==> config.mk <==
export PLATFORM = ihp-sg13g2
export DESIGN_NAME = baud_tx_queue
export DESIGN_NICKNAME = d
export VERILOG_FILES = /design/src/rtl/baud_tx_queue.sv
export SDC_FILE = /design/constraint.sdc
export NUM_CORES = 1
export LEC_CHECK = 0
export BUFFER_PORTS_ARGS = -buffer_cell sg13g2_buf_2
export CAP_MARGIN = 20
export CORE_MARGIN = 35
export CORE_UTILIZATION = 65
export CTS_BUF_LIST = sg13g2_buf_8
export DETAILED_ROUTE_END_ITERATION = 16
export PLACE_DENSITY = 0.9
export RECOVER_POWER = 100
export SLEW_MARGIN = 20
export SYNTH_ARGS = -nofsm -noshare
export SYNTH_HDL_FRONTEND = slang
export SYNTH_SLANG_ARGS = --single-unit
==> constraint.sdc <==
create_clock -name clk -period 3.5 [get_ports clk]
set_clock_uncertainty 0.1 [all_clocks]
set_input_delay 0.35 -clock clk [delete_from_list [all_inputs] [get_ports clk]]
set_output_delay 0.35 -clock clk [all_outputs]
set_load 0.02 [all_outputs]
==> src/rtl/baud_tx_queue.sv <==
// Character FIFO in front of the baud sender: issues one character per handshake
// and re-issues the same character when the sender never raises busy.
module baud_tx_queue #(
   parameter int DATA_WIDTH  = 7,
   parameter int DEPTH       = 8,
   parameter int ACK_TIMEOUT = 16
) (
   input  logic                  clk,
   input  logic                  rstN,
   input  logic [DATA_WIDTH-1:0] in_data,
   input  logic                  in_valid,
   output logic                  in_ready,
   input  logic                  busy,
   output logic [DATA_WIDTH-1:0] send_data,
   output logic                  send_new_data,
   output logic [$clog2(DEPTH):0] count,
   output logic                  overflow,
   input  logic                  clear_overflow
);

   localparam int PTR_W = $clog2(DEPTH);
   localparam int CNT_W = PTR_W + 1;
   localparam int TMR_W = $clog2(ACK_TIMEOUT);
   localparam logic [PTR_W-1:0] PTR_ONE   = PTR_W'(1);
   localparam logic [TMR_W-1:0] TMR_ONE   = TMR_W'(1);
   localparam logic [TMR_W-1:0] TMR_LAST  = TMR_W'(ACK_TIMEOUT - 1);
   localparam logic [CNT_W-1:0] CNT_FULL  = CNT_W'(DEPTH);

   typedef enum logic [1:0] {
      IDLE      = 2'd0,
      ISSUE     = 2'd1,
      WAIT_BUSY = 2'd2,
      WAIT_DONE = 2'd3
   } state_e;

   state_e                state_q, state_d;
   logic [DATA_WIDTH-1:0] mem_q [DEPTH];
   logic [PTR_W-1:0]      wr_ptr_q, wr_ptr_d;
   logic [PTR_W-1:0]      rd_ptr_q, rd_ptr_d;
   logic [CNT_W-1:0]      count_q, count_d;
   logic [TMR_W-1:0]      timer_q, timer_d;
   logic [DATA_WIDTH-1:0] send_data_q, send_data_d;
   logic                  send_new_data_q, send_new_data_d;
   logic                  overflow_q, overflow_d;
   logic                  push_s;
   logic                  pop_s;
   logic                  drop_s;

   // in_ready looks at the pre-edge count, so a full queue rejects even during a pop
   assign in_ready      = (count_q < CNT_FULL);
   assign push_s        = in_valid & in_ready;
   assign drop_s        = in_valid & ~in_ready;
   assign count         = count_q;
   assign send_data     = send_data_q;
   assign send_new_data = send_new_data_q;
   assign overflow      = overflow_q;

   // FIFO bookkeeping: pointers, occupancy and sticky overflow
   always_comb begin
      wr_ptr_d = push_s ? (wr_ptr_q + PTR_ONE) : wr_ptr_q;
      rd_ptr_d = pop_s  ? (rd_ptr_q + PTR_ONE) : rd_ptr_q;
      count_d  = count_q + CNT_W'(push_s) - CNT_W'(pop_s);
      if (clear_overflow) begin
         overflow_d = 1'b0;
      end else begin
         overflow_d = overflow_q | drop_s;
      end
   end

   // Storage array; contents are only meaningful between rd and wr pointers
   always_ff @(posedge clk) begin
      if (push_s) begin
         mem_q[wr_ptr_q] <= in_data;
      end
   end

   // State register
   always_ff @(posedge clk or negedge rstN) begin
      if (!rstN) begin
         state_q <= IDLE;
      end else begin
         state_q <= state_d;
      end
   end

   // Next-state logic for the issue handshake
   always_comb begin
      state_d = state_q;
      case (state_q)
         IDLE: begin
            if ((count_q != {CNT_W{1'b0}}) && !busy) begin
               state_d = ISSUE;
            end else begin
               state_d = IDLE;
            end
         end
         ISSUE: state_d = WAIT_BUSY;
         WAIT_BUSY: begin
            if (busy) begin
               state_d = WAIT_DONE;
            end else if (timer_q == TMR_LAST) begin
               state_d = ISSUE;
            end else begin
               state_d = WAIT_BUSY;
            end
         end
         WAIT_DONE: begin
            if (!busy) begin
               state_d = IDLE;
            end else begin
               state_d = WAIT_DONE;
            end
         end
         default: state_d = IDLE;
      endcase
   end

   // Output logic: strobe, presented character, pop and ack timer
   always_comb begin
      send_data_d     = send_data_q;
      send_new_data_d = 1'b0;
      timer_d         = timer_q;
      pop_s           = 1'b0;
      case (state_q)
         IDLE: begin
            if ((count_q != {CNT_W{1'b0}}) && !busy) begin
               send_data_d     = mem_q[rd_ptr_q];
               send_new_data_d = 1'b1;
               pop_s           = 1'b1;
            end else begin
               send_new_data_d = 1'b0;
            end
         end
         ISSUE: begin
            timer_d = {TMR_W{1'b0}};
         end
         WAIT_BUSY: begin
            if (busy) begin
               send_new_data_d = 1'b0;
            end else if (timer_q == TMR_LAST) begin
               // retry keeps the character already presented; nothing is popped
               send_new_data_d = 1'b1;
            end else begin
               timer_d = timer_q + TMR_ONE;
            end
         end
         WAIT_DONE: begin
            send_new_data_d = 1'b0;
         end
         default: begin
            send_new_data_d = 1'b0;
         end
      endcase
   end

   // Registered datapath state
   always_ff @(posedge clk or negedge rstN) begin
      if (!rstN) begin
         wr_ptr_q        <= {PTR_W{1'b0}};
         rd_ptr_q        <= {PTR_W{1'b0}};
         count_q         <= {CNT_W{1'b0}};
         timer_q         <= {TMR_W{1'b0}};
         send_data_q     <= {DATA_WIDTH{1'b0}};
         send_new_data_q <= 1'b0;
         overflow_q      <= 1'b0;
      end else begin
         wr_ptr_q        <= wr_ptr_d;
         rd_ptr_q        <= rd_ptr_d;
         count_q         <= count_d;
         timer_q         <= timer_d;
         send_data_q     <= send_data_d;
         send_new_data_q <= send_new_data_d;
         overflow_q      <= overflow_d;
      end
   end

endmodule

==> summary.txt, run 1 <==
Synth
  • Mean Syn Cell Area: 24.7 sq um
  • Synth Cell Area: 6720 sq um
  • Synth unique cells: 34
  • Synthesis-stage register bit count: 81
  • Ys Warns: 1
  • Register area share after synthesis: 0.590
  • Post-Synthesis Cells: 272

Clock tree
  • CTS tree: built
  • H-tree depth: 4
  • CTS buffer count: 17
  • Post-CTS setup buffers: 0
  • Clk buf depth: 2
  • Root buf cell: buf_8
  • Clk slew on worst S/H paths: 30 ps
  • Clk Latency, worst-skew pair: 230 ps
  • CTS Sinks: 81
  • Post_cts resized: 0
  • Cts hold-fix bufs: 0

Setup path
  • Worst R2R Start: count[3]$_DFF_PN0_
  • CP endpoint: mem_q[4][4]$_DFFE_PP_
  • Reg2Reg Setup Slack: 1650 ps
  • R2r endpoint: mem_q[4][4]$_DFFE_PP_
  • Crit path DAT: 1850 ps
  • Critical Path Start Type: flop
  • Largest fanout on the critical path: 7
  • Crit path required time: 3500 ps
  • Crit end category: flop
  • Slowest stage cell, crit path: nor3_1
  • Max stage delay on crit path: 600 ps
  • Worst-path cell chain: nor2b_1 -> nand2_1 -> nor3_1 -> mux2_1
  • Cell depth of the worst flop-to-flop path: 4
  • Setup CP Type: reg2reg
  • Worst Setup SP: count[3]$_DFF_PN0_

Floorplanning
  • Tap Cells: 0
  • Die height: 172 um
  • IO Pins: 26
  • Die ar.: 29500 sq um
  • Rows: 26
  • Chip Width: 172 um
  • Core ar.: 9950 sq um
  • Starting Density: 0.675

GRT
  • Number of global-route vias before repair: 2429
  • First-pass GRT wire length: 16700 um
  • GRT Overall Usage: 0.0515
  • Largest net degree at the start of global routing: 17
  • Initial antenna violation count: 0
  • Gr ovfl total: 0

Finish
  • Ant diodes: 0
  • Nets: 385
  • Area grow syn2layout: 14.6%
  • Share of cells above drive strength 1: 0.0699
  • Most frequent cells in the layout: dfrbpq_1, mux2_1, tiehi
  • Post-route insts no fill: 386
  • Commonest non-fill, non-tap cell in the layout: dfrbpq_1
  • Fin area: 7700 sq um

Timing
  • Fin Setup TNS: 0 ps
  • Tcrit/Tclk final: 0.527
  • Final worst path period need: 1850 ps
  • Final setup viols: 0
  • Fmax: 542 MHz
  • Max-fanout violation count: 1
  • Final Max Slew Viols: 0
  • Max_slew headroom: 0.588
  • Post-route setup slack: 1650 ps
  • Final hold vios: 0
  • RSZ-0062 raised after global routing: no
  • Actual slew at the worst max-slew pin: 1030 ps

Power and ir drop
  • Flop pwr share: 0.580
  • Switching Fraction: 0.219
  • Clock Power Share: 0.213
  • Internal: 0.00226 W
  • Power share of the combinational group: 0.207
  • Leakage: 192 nW
  • PwrDens: 376 nW/um^2
  • Sw Pwr: 0.000634 W
  • Maximum VDD drop: 2.84 mV

Detailed routing
  • Vias post-DR: 2385
  • Initial DRC Count: 115
  • Drt drc: 0
  • Vias per cell: 6.18
  • Metal3 wire len: 4600 um
  • Metal2 Wirelength: 6030 um
  • DR WL Metal4: 230 um
  • DRT Pass-1 Iters: 4
  • WL final: 10900 um
  • Wire length per cell: 28.1 um
  • Detail Route Antenna Nets: 0

Outcome
  • Failing checks: fanout limit
  • Run status: finished, violations left

Place
  • Dpl cells: 354
  • Detailed Place HPWL: 7860 um
  • Pre-CTS setup slack: 1850 ps
  • Placed Area: 7310 sq um
  • Gpl congestion: 0.494
  • PortBufs: 25

Run
  • Max-Cap Viols: 0

Min path
  • Hold crit path type: in2reg
[cell families (layout without fill, tap and decap cells)]
| kind of cell | count (synthesis) | count (layout) | share of synthesized area |
|---|---|---|---|
| flops | 81 | 81 | 0.590 |
| other cells | 1 | 56 | 0.00108 |
| mux | 70 | 70 | 0.231 |
| xor+xnor | 8 | 8 | 0.0173 |
| simple gates | 61 | 61 | 0.0885 |
| compound gates | 33 | 33 | 0.0472 |
| buf+inv | 18 | 77 | 0.0251 |
[power by group through the flow]
stage          registers (W)  logic (W)  clock network, W
2_1_floorplan        0.00167   0.000491                 0
3_3_place_gp         0.00169   0.000594                 0
3_5_place_dp         0.00169   0.000613                 0
4_1_cts              0.00168   0.000619          0.000622
5_1_grt              0.00170   0.000648          0.000658
6_report             0.00168   0.000600          0.000619
[cell type report]
| class | count | area (sq um) |
|---|---|---|
| fill | 367 | 2250 |
| clock buffer | 17 | 401 |
| sequential | 81 | 3970 |
| inverter | 6 | 32.7 |
| multi-input combinational | 172 | 2510 |
| timing repair buffer | 39 | 301 |
| clock inverter | 15 | 81.6 |
| tie | 56 | 406 |
[Yosys cell counts]
| master | instances | area, sq um |
|---|---|---|
| dfrbpq_1 | 81 | 3970 |
| mux2_1 | 56 | 1020 |
| a21oi_1 | 20 | 181 |
| mux4_1 | 14 | 533 |
| nor2_1 | 13 | 94.3 |
| nand2_1 | 8 | 58.1 |
| o21ai_1 | 8 | 72.6 |
| nor2b_1 | 7 | 63.5 |
| inv_1 | 6 | 32.7 |
| xnor2_1 | 6 | 87.1 |
| buf_2 | 5 | 45.4 |
| and2_1 | 4 | 36.3 |
| buf_1 | 4 | 29.0 |
| nor2_2 | 4 | 43.5 |
| nor3_1 | 4 | 36.3 |
| nor3_2 | 4 | 65.3 |
| nand2b_1 | 3 | 27.2 |
| nor4_1 | 3 | 32.7 |
| a221oi_1 | 2 | 29.0 |
| a22oi_1 | 2 | 21.7 |
| buf_8 | 2 | 47.2 |
| nand2_2 | 2 | 21.8 |
| nand3_1 | 2 | 18.1 |
| xor2_1 | 2 | 29.0 |
| a21o_1 | 1 | 12.7 |
| and3_1 | 1 | 12.7 |
| and4_1 | 1 | 14.5 |
| buf_4 | 1 | 14.5 |
| nand3b_1 | 1 | 12.7 |
| nand4_1 | 1 | 10.9 |
| nor2b_2 | 1 | 12.7 |
| nor4_2 | 1 | 21.8 |
| or3_1 | 1 | 12.7 |
| tiehi | 1 | 7.26 |
[stage by stage]
stage	power, W	utilization	hold slack, ps
after detailed placement	0.00231	0.735	176
after global placement	0.00228	0.735	171
final	0.00290	0.774	140
after CTS	0.00293	0.783	131
after floorplan	0.00216	-	180
after global routing	0.00300	0.774	122
[registers in the layout (all words and copies together) (netlist names)]
name / flops
send_data: 7
rd_ptr_q: 3
state_q: 2
wr_ptr_q: 3
overflow: 1
timer_q: 4
mem_q: 56
send_new_data: 1
count: 4
[how the worst min path moves through the flow]
stage	from	endpoint	slack, ps	cells past startpoint
finish	clear_overflow	overflow$_DFF_PN0_	140	2
CTS	clear_overflow	overflow$_DFF_PN0_	130	2
global route	clear_overflow	overflow$_DFF_PN0_	120	2
detailed placement	overflow$_DFF_PN0_	overflow$_DFF_PN0_	180	2
global placement	overflow$_DFF_PN0_	overflow$_DFF_PN0_	170	2
floorplan	timer_q[0]$_DFFE_PN0P_	timer_q[0]$_DFFE_PN0P_	180	2
[routing by layer]
metal   vias to the layer above  GRT usage  part of all wire
Metal1                     1230          -                 -
Metal2                     1097      0.135              0.55
Metal3                       56     0.0765              0.42
Metal4                        2    0.00122             0.021
Metal5                        -          0           0.00018
[worst max-delay path: cells and delay by family, from the launching register on]
kind,cells,cell delay (ps)
flops,1,220
mux,1,300
simple gates,3,1090
Note: power is estimated with default switching activity, not from simulation.
==> run 2: changes to the inputs <==
--- a/config.mk
+++ b/config.mk
@@ -8,10 +8,10 @@
 export BUFFER_PORTS_ARGS = -buffer_cell sg13g2_buf_2
 export CAP_MARGIN = 20
 export CORE_MARGIN = 35
-export CORE_UTILIZATION = 65
+export CORE_UTILIZATION = 60
 export CTS_BUF_LIST = sg13g2_buf_8
 export DETAILED_ROUTE_END_ITERATION = 16
-export PLACE_DENSITY = 0.9
+export PLACE_DENSITY = 0.84
 export RECOVER_POWER = 100
 export SLEW_MARGIN = 20
 export SYNTH_ARGS = -nofsm -noshare
==> constraint.sdc (replaced) <==
create_clock -name clk -period 1.93 [get_ports clk]
set_clock_uncertainty 0.1 [all_clocks]
set_input_delay 0.193 -clock clk [delete_from_list [all_inputs] [get_ports clk]]
set_output_delay 0.193 -clock clk [all_outputs]
set_load 0.02 [all_outputs]
==> run 2 against run 1 <==
  * The run still ends with fanout limit unresolved
  * Clock power grew 79%
  * Critical path depth is the same
  * Routed wire length grew 0.33%
  * Global-route usage shrank 0.26 points
  * Non-clock buffer count grew 3
  * Register-to-register slack lost 1200 ps
  * Critical path type unchanged
  * Largest power group unchanged
  * Highest routed layer unchanged
==> summary.txt, run 2 (same netlist as run 1, synthesis figures left out) <==
Clock tree
  • Clk Latency, worst-skew pair: 230 ps
  • H-tree depth: 4
  • Clk buf depth: 2
  • Post_cts resized: 0
  • Post-CTS setup buffers: 0
  • CTS buffer count: 17
  • Root buf cell: buf_8
  • CTS Sinks: 81
  • Clk slew on worst S/H paths: 30 ps
  • CTS tree: built
  • Cts hold-fix bufs: 1

Finish
  • Fillers: 449
  • Max reg flops: 56
  • Area grow syn2layout: 15.6%
  • Commonest non-fill, non-tap cell in the layout: dfrbpq_1
  • Ant diodes: 0
  • Most flops, register: mem_q
  • Share of cells above drive strength 1: 0.0900
  • Post-route insts no fill: 389
  • Most frequent cells in the layout: dfrbpq_1, mux2_1, tiehi
  • Nets: 388
  • Core Util, Final: 0.721

Detailed routing
  • Initial DRC Count: 163
  • DRT Pass-1 Iters: 4
  • Vias post-DR: 2395
  • Drt drc: 0
  • DR WL Metal4: 198 um
  • Vias per cell: 6.16
  • Metal3 wire len: 4900 um
  • Wire length per cell: 28.0 um
  • WL final: 10900 um
  • Metal2 Wirelength: 5800 um
  • Detail Route Antenna Nets: 0

Setup path
  • Crit path required time: 1940 ps
  • Delay-heaviest family, CP: simple AND/OR/NAND/NOR gates
  • Crit path DAT: 1510 ps
  • CP Buf/Inv Count: 0
  • Critical Path Start Type: flop
  • Largest fanout on the critical path: 7
  • Crit end category: flop
  • Max stage delay on crit path: 360 ps
  • Slowest stage cell, crit path: nor3_2
  • Setup CP Type: reg2reg
  • Worst-path cell chain: nor2b_1 -> nand2_2 -> nor3_2 -> mux2_1

GRT
  • Initial antenna violation count: 0
  • Most Used Layer, Global Route: Metal2
  • Metal3 Track Usage GR: 0.0802
  • Largest net degree at the start of global routing: 17
  • First-pass GRT wire length: 16700 um
  • Metal4 usage: 0.000847
  • GRT Overall Usage: 0.0489
  • Number of global-route vias before repair: 2445
  • Gr ovfl total: 0
  • GRT Metal2 Usage: 0.118

Timing
  • Max-fanout violation count: 1
  • Final Max Slew Viols: 0
  • Max_slew headroom: 0.813
  • Fmax: 667 MHz
  • Worst hold margin: 52.1 ps
  • Actual slew at the worst max-slew pin: 468 ps
  • Fin Setup TNS: 0 ps
  • RSZ-0062 raised after global routing: no
  • Final hold vios: 0
  • Final worst path period need: 1500 ps
  • Final setup viols: 0
  • Tcrit/Tclk final: 0.776

Power and ir drop
  • Sw Pwr: 0.00115 W
  • Flop pwr share: 0.581
  • Leakage: 233 nW
  • Internal: 0.00411 W
  • PwrDens: 677 nW/um^2
  • Power share of the combinational group: 0.207
  • Maximum VDD drop: 7.51 mV
  • Clock Power Share: 0.212
  • Switching Fraction: 0.219

Outcome
  • Failing checks: fanout limit
  • Run status: finished, violations left

Run
  • Max-Cap Viols: 0

Min path
  • Hold crit path type: in2reg

Floorplanning
  • Chip Width: 176 um
  • Rows: 27
  • Die ar.: 30900 sq um
  • IO Pins: 26
  • Core ar.: 10800 sq um
  • Tap Cells: 0
  • Die height: 176 um
  • Starting Density: 0.624

Place
  • Detailed Place HPWL: 7930 um
  • PortBufs: 25
  • Dpl cells: 356
  • Gpl congestion: 0.473
==> run 2: changes by cell type in the layout (fill, tap and decap cells not counted) <==
cell / previous run / this run
dlygate4sd3_1: 0 / 1
buf_2: 10 / 11
nor2_2: 0 / 3
nand2_1: 10 / 9
nand2_2: 0 / 1
buf_1: 29 / 30
nor3_2: 0 / 3
nor2_1: 17 / 14
nor3_1: 8 / 5
==> run 2: final timing paths <==
path                                    startpoint                  endpoint  slack (ps)  cells after the start
worst min-delay path                          busy   send_new_data$_DFF_PN0_          50                      2
worst min register to register  overflow$_DFF_PN0_        overflow$_DFF_PN0_         200                      2
worst max register to register  count[3]$_DFF_PN0_     mem_q[4][1]$_DFFE_PP_         430                      4
worst max-delay path            count[3]$_DFF_PN0_     mem_q[4][1]$_DFFE_PP_         430                      4
min in group asynchronous                     rstN  send_data[3]$_DFFE_PN0P_         200                      1
max in group asynchronous                     rstN  send_data[6]$_DFFE_PN0P_        1220                      2
==> run 2: worst reg2reg max path, stage by stage (launching register included) <==
cell and delay (ps):
dfrbpq_1 220, nor2b_1 280, nand2_2 180, nor3_2 360, mux2_1 250
==> run 2: area by class of cell <==
| class | count | area (sq um) | area share |
|---|---|---|---|
| clock buffer | 17 | 401 | 0.0516 |
| multi-input combinational | 172 | 2550 | 0.328 |
| clock inverter | 15 | 81.6 | 0.0105 |
| inverter | 6 | 32.7 | 0.00420 |
| timing repair buffer | 42 | 334 | 0.0430 |
| sequential | 81 | 3970 | 0.511 |
| tie | 56 | 406 | 0.0523 |
==> run 2: stage by stage <==
stage,worst slack (ps),total power [W],area [sq um]
after CTS,541,0.00531,7830
after floorplan,654,0.00392,7120
after detailed placement,491,0.00419,7330
after global placement,536,0.00414,7330
after global routing,312,0.00546,7770
final,432,0.00526,7770
==> run 2: per-layer routing <==
layer / part of all wire / vias up
Metal2: 0.53 / 1125
Metal4: 0.018 / 2
Metal3: 0.45 / 40
Metal5: 0.000092 / -
Metal1: - / 1228
==> run 2: power by group through the flow <==
stage	clock network [W]	registers [W]	logic [W]
floorplan	0	0.00303	0.000890
global placement	0	0.00307	0.00107
detailed placement	0	0.00308	0.00111
CTS	0.00113	0.00306	0.00112
global route	0.00120	0.00309	0.00117
finish	0.00111	0.00306	0.00109
==> run 3: changes to the inputs <==
==> constraint.sdc (replaced) <==
create_clock -name clk -period 1.5 [get_ports clk]
set_clock_uncertainty 0.1 [all_clocks]
set_input_delay 0.15 -clock clk [delete_from_list [all_inputs] [get_ports clk]]
set_output_delay 0.15 -clock clk [all_outputs]
set_load 0.02 [all_outputs]
==> run 3 against run 2 <==
  * The run still ends with fanout limit unresolved
  * Core utilization grew 0.56 points
  * Via count grew 0.92%
  * Final cell count grew 1.5%
  * Hold slack gained 20 ps
  * Flip-flop and latch count is the same
  * Critical endpoint is now send_data[6]$_DFFE_PN0P_
==> summary.txt, run 3 (same netlist as run 1, synthesis figures left out) <==
Floorplanning
  • Core ar.: 10800 sq um
  • Starting Density: 0.624
  • IO Pins: 26
  • Die ar.: 30900 sq um
  • Tap Cells: 0
  • Rows: 27
  • Die height: 176 um
  • Chip Width: 176 um

GRT
  • GRT Overall Usage: 0.0494
  • Initial antenna violation count: 0
  • First-pass GRT wire length: 17300 um
  • Largest net degree at the start of global routing: 17
  • Gr ovfl total: 0
  • Number of global-route vias before repair: 2557

Timing
  • Actual slew at the worst max-slew pin: 403 ps
  • Fmax: 725 MHz
  • Max-fanout violation count: 1
  • Fin Setup TNS: 0 ps
  • Max_slew headroom: 0.839
  • RSZ-0062 raised after global routing: no
  • Final hold vios: 0
  • Worst hold margin: 72.0 ps
  • Final Max Slew Viols: 0
  • Tcrit/Tclk final: 0.919
  • Final setup viols: 0
  • Final worst path period need: 1380 ps

Setup path
  • Crit end category: flop
  • R2r endpoint: send_data[6]$_DFFE_PN0P_
  • Reg2Reg Setup Slack: 120 ps
  • Crit-path most repeated cell: a21oi_1
  • CP Buf/Inv Count: 1
  • Max stage delay on crit path: 340 ps
  • Delay-heaviest family, CP: buffers and inverters
  • Crit path required time: 1500 ps
  • Cell depth of the worst flop-to-flop path: 5
  • Worst-path cell chain: buf_1 -> mux4_1 -> nor2b_1 -> a21oi_1 -> a21oi_1
  • Crit path DAT: 1380 ps
  • Largest fanout on the critical path: 8
  • Critical Path Start Type: flop
  • Slowest stage cell, crit path: buf_1
  • Worst R2R Start: rd_ptr_q[1]$_DFFE_PN0P_
  • Setup CP Type: reg2reg

Finish
  • Area grow syn2layout: 16.5%
  • Max reg flops: 56
  • Share of cells above drive strength 1: 0.0911
  • Nets: 394
  • Most flops, register: mem_q
  • Ant diodes: 0
  • Fillers: 448
  • Most frequent cells in the layout: dfrbpq_1, mux2_1, tiehi
  • Commonest non-fill, non-tap cell in the layout: dfrbpq_1

Clock tree
  • CTS tree: built
  • Root buf cell: buf_8
  • H-tree depth: 4
  • CTS buffer count: 17
  • Clk buf depth: 2
  • Clk slew on worst S/H paths: 30 ps
  • Clk Latency, worst-skew pair: 230 ps
  • Post_cts resized: 0
  • CTS Sinks: 81

Detailed routing
  • WL final: 11000 um
  • Drt drc: 0
  • Initial DRC Count: 153
  • Vias post-DR: 2417
  • Detail Route Antenna Nets: 0
  • DRT Pass-1 Iters: 4
  • Wire length per cell: 27.7 um
  • Vias per cell: 6.12

Power and ir drop
  • Leakage: 232 nW
  • Maximum VDD drop: 7.90 mV
  • PwrDens: 869 nW/um^2

Place
  • PortBufs: 25
  • Gpl congestion: 0.480
  • Detailed Place HPWL: 8030 um

Min path
  • Hold crit path type: in2reg
  • Hold Path Cell Cnt: 3
  • Hold Path Sink: overflow$_DFF_PN0_
  • Hold Path Origin: in_valid

Outcome
  • Run status: finished, violations left
  • Failing checks: fanout limit

Run
  • Max-Cap Viols: 0
## run 3: cell types whose count changed in the layout (fill, tap and decap cells not counted)
cell | before | now
buf_1 | 30 | 33
nand2_1 | 9 | 10
dlygate4sd3_1 | 1 | 2
nor2_2 | 3 | 4
nor3_2 | 3 | 2
nand2_2 | 1 | 0
nor3_1 | 5 | 6
buf_4 | 0 | 2
nor2_1 | 14 | 13
## run 3: worst min-delay path: cells and delay by family
family	cells	cell delay, ps
buffers and inverters	1	80
AO/OA/AOI/OAI	1	100
AND/OR/NAND/NOR	1	40
## run 3: metrics by stage
stage	cells	setup slack, ps	util	power [W]	area, sq um
after detailed placement	361	225	0.685	0.00543	7380
after global routing	395	63.7	0.727	0.00705	7830
after global placement	361	270	0.685	0.00535	7380
after CTS	395	142	0.733	0.00687	7900
after floorplan	327	224	-	0.00504	7120
final	395	121	0.727	0.00681	7830
## run 3: layout make-up
class	instances	area (sq um)	area share
flip-flops and latches	81	3970	0.507
repair buffers	48	401	0.0512
clock inverters	15	81.6	0.0104
tie cells	56	406	0.0519
inverters	6	32.7	0.00417
multi-input cells	172	2540	0.325
clock buffers	17	401	0.0512
## run 3: how the worst max path moves through the flow
stage,start,end,depth (start not counted)
global placement,count[3]$_DFF_PN0_,mem_q[1][1]$_DFFE_PP_,4
detailed placement,count[3]$_DFF_PN0_,mem_q[1][4]$_DFFE_PP_,4
CTS,busy,send_data[5]$_DFFE_PN0P_,7
finish,rd_ptr_q[1]$_DFFE_PN0P_,send_data[6]$_DFFE_PN0P_,5
floorplan,count[3]$_DFF_PN0_,mem_q[0][0]$_DFFE_PP_,4
global route,count[3]$_DFF_PN0_,mem_q[3][0]$_DFFE_PP_,5
## run 3: what timing repair did
| action | 4_1_cts | 5_1_grt |
|---|---|---|
| setup buffers | 0 | 0 |
| setup endpoints to repair | 0 | 0 |
| hold endpoints to repair | 2 | 0 |
| hold buffers | 2 | 0 |
## run 3: power by group
part | internal (W) | switching [W]
logic | 0.000811 | 0.000659
registers | 0.00364 | 0.000263
clock network | 0.000854 | 0.000580
total | 0.00531 | 0.00150
## run 3: layer usage
| layer | part of all wire | global-route usage | routed length, um |
|---|---|---|---|
| Metal5 | 0.00091 | 0 | 10 |
| Metal4 | 0.029 | 0 | 315 |
| Metal3 | 0.43 | 0.0768 | 4710 |
| Metal2 | 0.54 | 0.126 | 5920 |
